===== src/rtl/msrh_conf_pkg.sv =====
// Core-wide configuration constants shared by the rename/commit blocks.
package msrh_conf_pkg;

  // Instructions dispatched together as one commit group.
  localparam int DISP_SIZE = 2;

endpackage


===== src/rtl/msrh_pkg.sv =====
// Shared types for the commit side: group entry, commit-ID width, and the
// rename-ID update handed back to the rename stage.
package msrh_pkg;

  localparam int RNID_W     = 6;
  localparam int CMT_DEPTH  = 16;
  localparam int CMT_IDX_W  = $clog2(CMT_DEPTH);
  // One extra MSB acts as the wrap bit so full and empty are distinguishable.
  localparam int CMT_BLK_W  = CMT_IDX_W + 1;
  localparam int CMT_SLOT_W = (msrh_conf_pkg::DISP_SIZE > 1) ? $clog2(msrh_conf_pkg::DISP_SIZE) : 1;

  typedef logic [CMT_BLK_W-1:0] cmt_id_t;

  // One in-order buffer entry: rename info captured at dispatch plus
  // per-slot completion state collected from the done ports.
  typedef struct packed {
    logic [msrh_conf_pkg::DISP_SIZE-1:0]             inst_valid;
    logic [msrh_conf_pkg::DISP_SIZE-1:0]             rd_valid;
    logic [msrh_conf_pkg::DISP_SIZE-1:0][4:0]        rd_regidx;
    logic [msrh_conf_pkg::DISP_SIZE-1:0][RNID_W-1:0] rd_rnid;
    logic [msrh_conf_pkg::DISP_SIZE-1:0][RNID_W-1:0] old_rnid;
    logic                                            is_br_included;
    logic [msrh_conf_pkg::DISP_SIZE-1:0]             done;
    logic [msrh_conf_pkg::DISP_SIZE-1:0]             mispred;
  } cmt_grp_t;

  // Commit update consumed by the rename freelist and map.
  typedef struct packed {
    logic                                            commit;
    logic [msrh_conf_pkg::DISP_SIZE-1:0]             rnid_valid;
    logic [msrh_conf_pkg::DISP_SIZE-1:0][4:0]        rd_regidx;
    logic [msrh_conf_pkg::DISP_SIZE-1:0][RNID_W-1:0] rd_rnid;
    logic [msrh_conf_pkg::DISP_SIZE-1:0][RNID_W-1:0] old_rnid;
    logic                                            is_br_included;
    logic                                            upd_pc_valid;
    logic [msrh_conf_pkg::DISP_SIZE-1:0]             dead_id;
  } cmt_rnid_upd_t;

  // An ID is live when it lies in [head, tail) on the wrapping ID circle.
  // Distances are taken modulo 2^CMT_BLK_W, which is exact because the
  // occupancy never exceeds CMT_DEPTH.
  function automatic logic cmt_id_is_live(input cmt_id_t id,
                                          input cmt_id_t head,
                                          input cmt_id_t tail);
    cmt_id_t offset;
    cmt_id_t occupancy;
    offset    = id - head;
    occupancy = tail - head;
    return offset < occupancy;
  endfunction

endpackage


===== src/rtl/msrh_rnid_commit_tracker.sv =====
// In-order commit tracker: records dispatched groups with their rename IDs,
// collects per-slot completion, and retires the oldest complete group by
// emitting one rename-ID update (with map restore on mispredict).
module msrh_rnid_commit_tracker
  import msrh_pkg::*;
#(
  parameter int CMT_ENTRIES = msrh_pkg::CMT_DEPTH,  // must equal 2^(CMT_BLK_W-1)
  parameter int DISP_SIZE   = msrh_conf_pkg::DISP_SIZE,
  parameter int DONE_PORTS  = 4
) (
  input  logic                                   i_clk,
  input  logic                                   i_reset,

  input  logic                                   i_disp_valid,
  output logic                                   o_disp_ready,
  input  logic [DISP_SIZE-1:0]                   i_disp_inst_valid,
  input  logic [DISP_SIZE-1:0]                   i_disp_rd_valid,
  input  logic [DISP_SIZE-1:0][4:0]              i_disp_rd_regidx,
  input  logic [DISP_SIZE-1:0][RNID_W-1:0]       i_disp_rd_rnid,
  input  logic [DISP_SIZE-1:0][RNID_W-1:0]       i_disp_old_rnid,
  input  logic                                   i_disp_is_br_included,
  output logic [CMT_BLK_W-1:0]                   o_new_cmt_id,

  input  logic [DONE_PORTS-1:0]                  i_done_valid,
  input  logic [DONE_PORTS-1:0][CMT_BLK_W-1:0]   i_done_cmt_id,
  input  logic [DONE_PORTS-1:0][CMT_SLOT_W-1:0]  i_done_slot,
  input  logic [DONE_PORTS-1:0]                  i_done_mispred,

  output cmt_rnid_upd_t                          o_commit_rnid_update,
  output logic                                   o_flush
);

  localparam int IDX_W = $clog2(CMT_ENTRIES);

  cmt_id_t  head_q, head_d;
  cmt_id_t  tail_q, tail_d;
  cmt_grp_t entry_q [CMT_ENTRIES];
  cmt_grp_t entry_d [CMT_ENTRIES];
  cmt_grp_t head_entry;
  cmt_grp_t new_entry;

  logic empty;
  logic full;
  logic commit_vld;
  logic flush;
  logic accept;

  logic [DONE_PORTS-1:0][CMT_ENTRIES-1:0][DISP_SIZE-1:0] port_done;
  logic [DONE_PORTS-1:0][CMT_ENTRIES-1:0][DISP_SIZE-1:0] port_mis;
  logic [CMT_ENTRIES-1:0][DISP_SIZE-1:0]                 done_set;
  logic [CMT_ENTRIES-1:0][DISP_SIZE-1:0]                 mis_set;

  // ---------------------------------------------------------------------------
  // Occupancy and handshake, derived from registered pointers only.
  // ---------------------------------------------------------------------------
  assign empty        = (head_q == tail_q);
  assign full         = (head_q[IDX_W-1:0] == tail_q[IDX_W-1:0]) &&
                        (head_q[IDX_W] != tail_q[IDX_W]);
  assign o_disp_ready = !full;
  assign o_new_cmt_id = tail_q;

  assign head_entry = entry_q[head_q[IDX_W-1:0]];
  assign commit_vld = !i_reset && !empty && (&head_entry.done);
  assign flush      = commit_vld && (|head_entry.mispred);
  assign o_flush    = flush;
  // A mispredict commit discards everything younger, including this cycle's group.
  assign accept     = i_disp_valid && o_disp_ready && !flush;

  // ---------------------------------------------------------------------------
  // Per-port decode of completion reports into entry/slot one-hots.
  // Reports to IDs outside [head, tail) are dropped here.
  // ---------------------------------------------------------------------------
  for (genvar p = 0; p < DONE_PORTS; p++) begin : g_done_port
    logic hit;
    assign hit = i_done_valid[p] && cmt_id_is_live(i_done_cmt_id[p], head_q, tail_q);
    for (genvar e = 0; e < CMT_ENTRIES; e++) begin : g_ent
      for (genvar s = 0; s < DISP_SIZE; s++) begin : g_slot
        logic sel;
        assign sel = hit && (i_done_cmt_id[p][IDX_W-1:0] == IDX_W'(e)) &&
                     (i_done_slot[p] == CMT_SLOT_W'(s));
        assign port_done[p][e][s] = sel;
        assign port_mis[p][e][s]  = sel && i_done_mispred[p];
      end
    end
  end

  // OR-merge all ports so several reports to one group land together.
  always_comb begin
    // NOTE: every always_comb output gets a default first so no path leaves it unassigned (which would infer a latch).
    done_set = '0;
    mis_set  = '0;
    for (int p = 0; p < DONE_PORTS; p++) begin
      done_set = done_set | port_done[p];
      mis_set  = mis_set  | port_mis[p];
    end
  end

  // Build the entry captured at dispatch; invalid slots start out complete.
  always_comb begin
    new_entry                = '0;
    new_entry.inst_valid     = i_disp_inst_valid;
    new_entry.rd_valid       = i_disp_rd_valid;
    new_entry.rd_regidx      = i_disp_rd_regidx;
    new_entry.rd_rnid        = i_disp_rd_rnid;
    new_entry.old_rnid       = i_disp_old_rnid;
    new_entry.is_br_included = i_disp_is_br_included;
    new_entry.done           = ~i_disp_inst_valid;
    new_entry.mispred        = '0;
  end

  // Next entry contents: write the tail slot on accept, merge completions elsewhere.
  always_comb begin
    entry_d = entry_q;
    for (int e = 0; e < CMT_ENTRIES; e++) begin
      if (accept && (tail_q[IDX_W-1:0] == IDX_W'(e))) begin
        entry_d[e] = new_entry;
      end else begin
        entry_d[e].done    = entry_q[e].done | done_set[e];
        entry_d[e].mispred = entry_q[e].mispred | mis_set[e];
      end
    end
  end

  // Next head/tail: retire one group; a mispredict collapses tail onto the new head.
  always_comb begin
    head_d = head_q;
    tail_d = tail_q;
    if (commit_vld) begin
      head_d = head_q + cmt_id_t'(1);
    end
    if (flush) begin
      tail_d = head_q + cmt_id_t'(1);
    end else if (accept) begin
      tail_d = tail_q + cmt_id_t'(1);
    end
  end

  // Commit update driven from the head entry; all-zero when nothing retires.
  always_comb begin
    logic older_mis;
    o_commit_rnid_update = '0;
    older_mis            = 1'b0;
    if (commit_vld) begin
      o_commit_rnid_update.commit         = 1'b1;
      o_commit_rnid_update.rnid_valid     = head_entry.rd_valid & head_entry.inst_valid;
      o_commit_rnid_update.rd_regidx      = head_entry.rd_regidx;
      o_commit_rnid_update.rd_rnid        = head_entry.rd_rnid;
      o_commit_rnid_update.old_rnid       = head_entry.old_rnid;
      o_commit_rnid_update.is_br_included = head_entry.is_br_included;
      o_commit_rnid_update.upd_pc_valid   = |head_entry.mispred;
      for (int s = 0; s < DISP_SIZE; s++) begin
        o_commit_rnid_update.dead_id[s] = older_mis;
        older_mis = older_mis | head_entry.mispred[s];
      end
    end
  end

  // Pointer registers with synchronous reset.
  always_ff @(posedge i_clk) begin
    // NOTE: sequential state uses non-blocking assignments so every flop samples pre-edge values.
    if (i_reset) begin
      head_q <= '0;
      tail_q <= '0;
    end else begin
      head_q <= head_d;
      tail_q <= tail_d;
    end
  end

  // Entry storage.
  always_ff @(posedge i_clk) begin
    // NOTE: entries carry no reset; liveness comes solely from head/tail, and each slot is fully rewritten on accept.
    entry_q <= entry_d;
  end

endmodule


===== config.mk =====
export PLATFORM = ihp-sg13g2
export DESIGN_NAME = msrh_rnid_commit_tracker
export DESIGN_NICKNAME = d
export VERILOG_FILES = /design/src/rtl/msrh_conf_pkg.sv /design/src/rtl/msrh_pkg.sv /design/src/rtl/msrh_rnid_commit_tracker.sv
export SDC_FILE = /design/constraint.sdc
export NUM_CORES = 1
export LEC_CHECK = 0
export BUFFER_PORTS_ARGS = -buffer_cell sg13g2_buf_2
export CELL_PAD_IN_SITES_DETAIL_PLACEMENT = 0
export CELL_PAD_IN_SITES_GLOBAL_PLACEMENT = 1
export CORE_MARGIN = 18
export CORE_UTILIZATION = 50
export DETAILED_ROUTE_END_ITERATION = 8
export PLACE_DENSITY_LB_ADDON = 0.1
export SLEW_MARGIN = 10
export SYNTH_ARGS = -nofsm -noshare
export SYNTH_HDL_FRONTEND = slang
export SYNTH_SLANG_ARGS = --single-unit

===== constraint.sdc =====
create_clock -name i_clk -period 5.1 [get_ports i_clk]
set_clock_uncertainty 0.1 [all_clocks]
set_input_delay 0.51 -clock i_clk [delete_from_list [all_inputs] [get_ports i_clk]]
set_output_delay 0.51 -clock i_clk [all_outputs]
set_load 0.01 [all_outputs]

==> impl_metrics.yaml, run 1 <==
outcome:
  status: "finished with violations"
  failed_checks: "fanout limit"
global_route:
  busiest_layer: "Metal2"
  antenna_found_initial: 0
  globalRoute.totalOverflow: 0
  grt_first_pass_wirelength_um: 206000
  grt_pass1_vias: 26200
  use_metal3_pct: 18.7
  grt_start_max_net_pins: 17
  metal4_usage_pct: 0.280
  grt_use_total_pct: 11.1
  metal2_usage_pct: 26.0
sta:
  finalCriticalPeriod_ps: 3900
  timing.hold.ws_ps: 214
  worst_pin_slew_ps: 1070
  finalMaxSlewViolations: 0
  tns_ps: 0
  setup_viol: 0
  drv_fanout: 1
  hold_violations: 0
  slew_headroom_pct: 57.4
  grt_setup_unrepaired: "false"
  fmax_ghz: 0.256
  finalCritPeriodShare_pct: 76.5
power:
  switching_share_pct: 17.1
  p_per_area_mw_per_mm2: 200
  switching_power_uw: 2610
  p_leak_uw: 3.95
  clock_power_share_pct: 32.0
  cell_internal_pwr_uw: 12700
  ir_drop_uv: 3430
  combPwrFrac_pct: 10.9
  share_seq_of_total_power_pct: 57.1
route:
  dr_total_vias: 24400
  drt_iter0_markers: 1372
  wire_per_inst_um: 36.9
  wl_metal3_um: 64600
  ant_nets: 0
  route.metal4.wl_um: 3510
  drc: 0
  via_per_inst: 6.46
  wl_metal2_um: 70800
  dr.pass1.iters: 5
  routed_wl_um: 139000
clocking:
  root_buffer: "buf_16"
  cts_max_path_buffers: 3
  h-tree-depth: 4
  cts_buffers: 105
  hold_buffers: 0
  cts_tree: "done"
  cts_setup_buffers: 0
  clock_latency_ps: 350
  path_clk_slew_ps: 30
  clock_sink_count: 698
  cts_resized: 0
synthesis:
  synthSimpleGateAreaFrac_pct: 7.94
  synth_cells: 2845
  yosysWarnings: 1
  synth_xor_area_share_pct: 0.809
  synth_cell_types: 42
  synth_area_leaders: "dfrbpq_1 51%, mux2_1 17%, mux4_1 11%, buf_1 2.1%, a22oi_1 1.8%"
  synth_compound_area_share_pct: 5.61
  netlist_area_sq_mm: 0.0664
  synth_comb_area_leader: "multiplexers"
  seq_area_frac_synth_pct: 51.5
  ys_ff_latch: 698
  synth_largest_area_cell: "dfrbpq_1"
  yosys-mux-area-fraction_pct: 27.8
  post_synth.cell_area_avg_sq_um: 23.3
  synth_ff_type: "dfrbpq_1"
  netlist.area_leader.share_pct: 51.5
placed_design:
  finalWeightedCongestion: 0.506
  io_buffers: 120
  post-dp-hpwl_um: 105000
die:
  ios: 122
  start_util_pct: 50.3
  taps: 0
  die_y_um: 401
  dieArea_sq_mm: 0.160
  fp-row-count: 96
  core_area_sq_mm: 0.132
  die_x_um: 401
finish:
  drive_gt1_share_pct: 8.13
  num_antenna_cells: 0
  area_growth_pct: 15.0
  nets: 3845
setup_path:
  path_class: "reg2reg"
  cp-start-kind: "register"
  worstPathArrival_ps: 4020
  critPathCaptureType: "register"
  critPathMaxFanout: 8
  worstPathRequired_ps: 5220
hold_path:
  hp-class: "reg2reg"
flow_run:
  drv_cap: 0
[worst max-delay path: stages (launching register included)]
cell and delay, ps:
dfrbpq_1 240, buf_1 200, buf_1 210, buf_1 360, mux4_1 330, a22oi_1 100, and2_1 120, and3_1 190
o21ai_1 100, buf_1 170, nor3_1 850, buf_2 320, buf_2 230, or2_1 120, a221oi_1 40, a22oi_1 100
[cell usage after synthesis (all sizes together) (32+ instances only)]
cell    count
dfrbpq    698
nand2      80
mux2      626
nor2      160
a21oi      75
nor2b      73
buf       364
nand3      63
a221oi     80
mux4      186
a22oi     109
or2        41
nor3       32
o21ai      54
[metrics by stage]
step           power (uW)  setup WS, ps  instance area [sq um]  util (%)  instances
2_1_floorplan       10100          2790                  71500         -       3542
3_3_place_gp        10400          1240                  71200      53.9       3664
3_5_place_dp        10400          1210                  71200      53.9       3664
4_1_cts             15300          1140                  76400      57.8       3778
5_1_grt             15700           915                  76400      57.8       3778
6_report            15300          1200                  76400      57.8       3778
[per-layer routing]
metal | share of wire [%] | vias up
Metal3 | 46 | 528
Metal5 | 0.23 | -
Metal1 | - | 12300
Metal4 | 2.5 | 30
Metal2 | 51 | 11500
[path summary, 6_finish.rpt]
check               startpoint           end  slack (ps)  cells past startpoint
hold reg to reg   entry_q[539]  entry_q[539]         210                      1
setup / recovery     head_q[0]  entry_q[432]        1200                     15
setup reg to reg     head_q[0]  entry_q[432]        1200                     15
hold / removal    entry_q[539]  entry_q[539]         210                      1
[flip-flops by register name (all words and copies together) (netlist names)]
name	count
entry_q	688
head_q	5
o_new_cmt_id	5
[area by class of cell]
cell class,instances,area (sq um)
clock buffers,114,5170
fillers,6621,55700
inverters,17,98.0
multi-input cells,1764,28000
flip-flops and latches,698,34200
tie cells,699,5070
repair buffers,486,3850
[logic make-up after synthesis]
logic type      count (synthesis)
mux                           812
xor+xnor                       37
other cells                     2
simple gates                  586
compound gates                329
flops                         698
buf+inv                       381
[cell usage in the layout (no fill, tap or decap), types with 54 or more instances in the layout]
cell type,synthesis,layout
nand2_1,78,78
buf_16,5,114
buf_1,191,330
nor2b_1,65,65
nor2_1,156,156
a221oi_1,80,80
mux2_1,626,626
buf_2,66,150
o21ai_1,54,54
tiehi,1,698
nand3_1,63,63
a21oi_1,62,62
mux4_1,186,186
a22oi_1,109,109
dfrbpq_1,698,698
[power groups by stage]
| stage | clock network, uW | logic (uW) | registers, uW |
|---|---|---|---|
| 2_1_floorplan | 0 | 1390 | 8660 |
| 3_3_place_gp | 0 | 1620 | 8770 |
| 3_5_place_dp | 0 | 1640 | 8790 |
| 4_1_cts | 4930 | 1650 | 8730 |
| 5_1_grt | 5130 | 1790 | 8780 |
| 6_report | 4900 | 1660 | 8730 |
Power figures use the tool's default switching activity.
==> run 2, diff against run 1 <==
ABC_AREA = 1   (was unset)
CORE_UTILIZATION = 45   (was 50)
clock period = 3.58 ns   (was 5.1 ns; I/O delays follow)
==> impl_metrics.yaml, run 2 <==
outcome:
  status: "finished with violations"
  failed_checks: "fanout limit"
route:
  dr.pass1.iters: 5
  drc: 0
  drt_iter0_markers: 1539
  dr_total_vias: 30600
  via_per_inst: 5.93
  ant_nets: 0
  wire_per_inst_um: 30.5
  routed_wl_um: 157000
finish:
  nFillCells: 8116
  num_antenna_cells: 0
  nets: 5232
  final_common_cell: "a21oi_1"
  final_cell_mix: "819 x a21oi_1, 813 x nor2_1, 698 x dfrbpq_1, 698 x tiehi, 445 x buf_1"
  regArea_sq_mm: 0.0342
  largest_register_ffs: 688
  drive_gt1_share_pct: 8.93
  area_growth_pct: 17.4
  top_register: "entry_q"
  multi_input_area_sq_mm: 0.0251
clocking:
  hold_buffers: 0
  h-tree-depth: 4
  cts_tree: "done"
  cts_setup_buffers: 0
  cts_buffers: 105
  path_clk_slew_ps: 30
  cts_max_path_buffers: 3
  clock_latency_ps: 350
  root_buffer: "buf_16"
  clock_sink_count: 698
power:
  p_leak_uw: 4.48
  p_per_area_mw_per_mm2: 345
  ir_drop_uv: 22600
hold_path:
  min_from: "i_disp_rd_rnid[7]"
  holdPathEnd: "entry_q[669]"
  hold_depth: 3
  hp-class: "in2reg"
setup_path:
  r2r_end: "entry_q[404]"
  crit_top_cell: "buf_1"
  crit_slowest_cell: "buf_1"
  reg2reg_slack_ps: 470
  critPathMaxFanout: 8
  critPathCaptureType: "primary output"
  rr_worst_depth: 14
  max_stage_delay_ps: 240
  crit_chain: "buf_2 -> nor2_1 -> buf_1 -> buf_1 -> buf_1 -> buf_1 -> buf_1 -> buf_2 -> a22oi_1 -> nand3_1 -> nand3_1 -> a21oi_1 -> buf_2"
  r2r-start: "head_q[2]"
  worstPathArrival_ps: 2740
  path_class: "reg2out"
  worstPathRequired_ps: 3120
  cp-start-kind: "register"
placed_design:
  post-dp-hpwl_um: 120000
  finalWeightedCongestion: 0.511
  dp_slack_ps: 404
  io_buffers: 120
sta:
  setup_viol: 0
  setup_ws_ps: 378
  drv_fanout: 1
  fmax_ghz: 0.312
  slew_headroom_pct: 74.0
  finalCriticalPeriod_ps: 3200
  hold_violations: 0
  worst_pin_slew_ps: 652
  tns_ps: 0
  grt_setup_unrepaired: "false"
  finalMaxSlewViolations: 0
  finalCritPeriodShare_pct: 89.4
synthesis:
  synth_area_leaders: "dfrbpq_1 53%, a21oi_1 12%, nor2_1 9.2%, nand3_1 4.7%, nand2_1 3.8%"
  seq_area_frac_synth_pct: 53.0
  yosysMostFrequentCell: "a21oi_1"
  post_synth.cell_area_avg_sq_um: 15.8
  netlist.area_leader.share_pct: 53.0
  synth_largest_area_cell: "dfrbpq_1"
  synth_cell_types: 37
  synth_cells: 4087
  netlist_area_sq_mm: 0.0645
  synth_ff_type: "dfrbpq_1"
  synthTopCellsByCount: "819 x a21oi_1, 815 x nor2_1, 698 x dfrbpq_1"
  yosysWarnings: 1
  ys_ff_latch: 698
die:
  fp-row-count: 99
  dieArea_sq_mm: 0.172
  die_y_um: 415
  ios: 122
  taps: 0
  core_area_sq_mm: 0.142
  start_util_pct: 45.6
  die_x_um: 415
global_route:
  globalRoute.totalOverflow: 0
  grt_use_total_pct: 11.7
  grt_start_max_net_pins: 17
  antenna_found_initial: 1
  grt_pass1_vias: 31400
  use_metal3_pct: 20.0
  busiest_layer: "Metal2"
  metal2_usage_pct: 27.1
  metal4_usage_pct: 0.449
  grt_first_pass_wirelength_um: 234000
flow_run:
  drv_cap: 0
run 2: how the worst max path moves through the flow:
stage / startpoint / to / cells after the start
floorplan: o_new_cmt_id[2] / entry_q[244] / 19
global placement: head_q[0] / o_commit_rnid_update[16] / 12
detailed placement: head_q[2] / entry_q[208] / 16
CTS: head_q[0] / o_commit_rnid_update[16] / 12
global route: head_q[1] / o_commit_rnid_update[7] / 13
finish: head_q[1] / o_commit_rnid_update[7] / 13
run 2: final cells by class:
| cell class | instances | area share, % |
|---|---|---|
| sequential | 698 | 45.2 |
| clock buffer | 114 | 6.83 |
| tie | 699 | 6.70 |
| inverter | 155 | 1.23 |
| timing repair buffer | 629 | 6.87 |
| multi-input combinational | 2870 | 33.2 |
run 2: what timing repair did:
item | CTS | global route
gates resized for setup | 0 | 4
endpoints found under the setup margin | 0 | 19
endpoints found under the hold margin | 0 | 0
run 2: power breakdown:
group	internal [uW]	switching [uW]
clock network	4620	2420
registers	12700	542
logic	1970	3930
run 2: layer usage:
| layer | vias up | routed length (um) |
|---|---|---|
| Metal1 | 15800 | - |
| Metal2 | 14300 | 79000 |
| Metal3 | 567 | 73400 |
| Metal4 | 11 | 4840 |
| Metal5 | - | 157 |
run 2: metrics by stage:
step,hold slack (ps),total power (uW),utilization (%),cells,area [sq um]
detailed placement,185,19200,49.8,5051,70500
CTS,18.5,26200,53.5,5165,75700
floorplan,167,17100,-,4784,69500
global route,21.5,27300,53.5,5165,75700
finish,91.2,26100,53.5,5165,75700
global placement,184,19100,49.8,5051,70500
run 2: cell families after synthesis:
kind of cell / after synthesis / synth area share, %
AND/OR/NAND/NOR: 1777 / 22.5
other: 2 / 0.0225
buffers and inverters: 517 / 7.96
XOR/XNOR: 28 / 0.630
flip-flops: 698 / 53.0
AO/OA/AOI/OAI: 1065 / 15.9
run 2: worst max-delay path, delay by kind of cell, from the launching register on:
| kind | cells | cell delay, ps |
|---|---|---|
| AO/OA/AOI/OAI | 2 | 240 |
| buffers and inverters | 8 | 1630 |
| flip-flops | 1 | 220 |
| AND/OR/NAND/NOR | 3 | 300 |
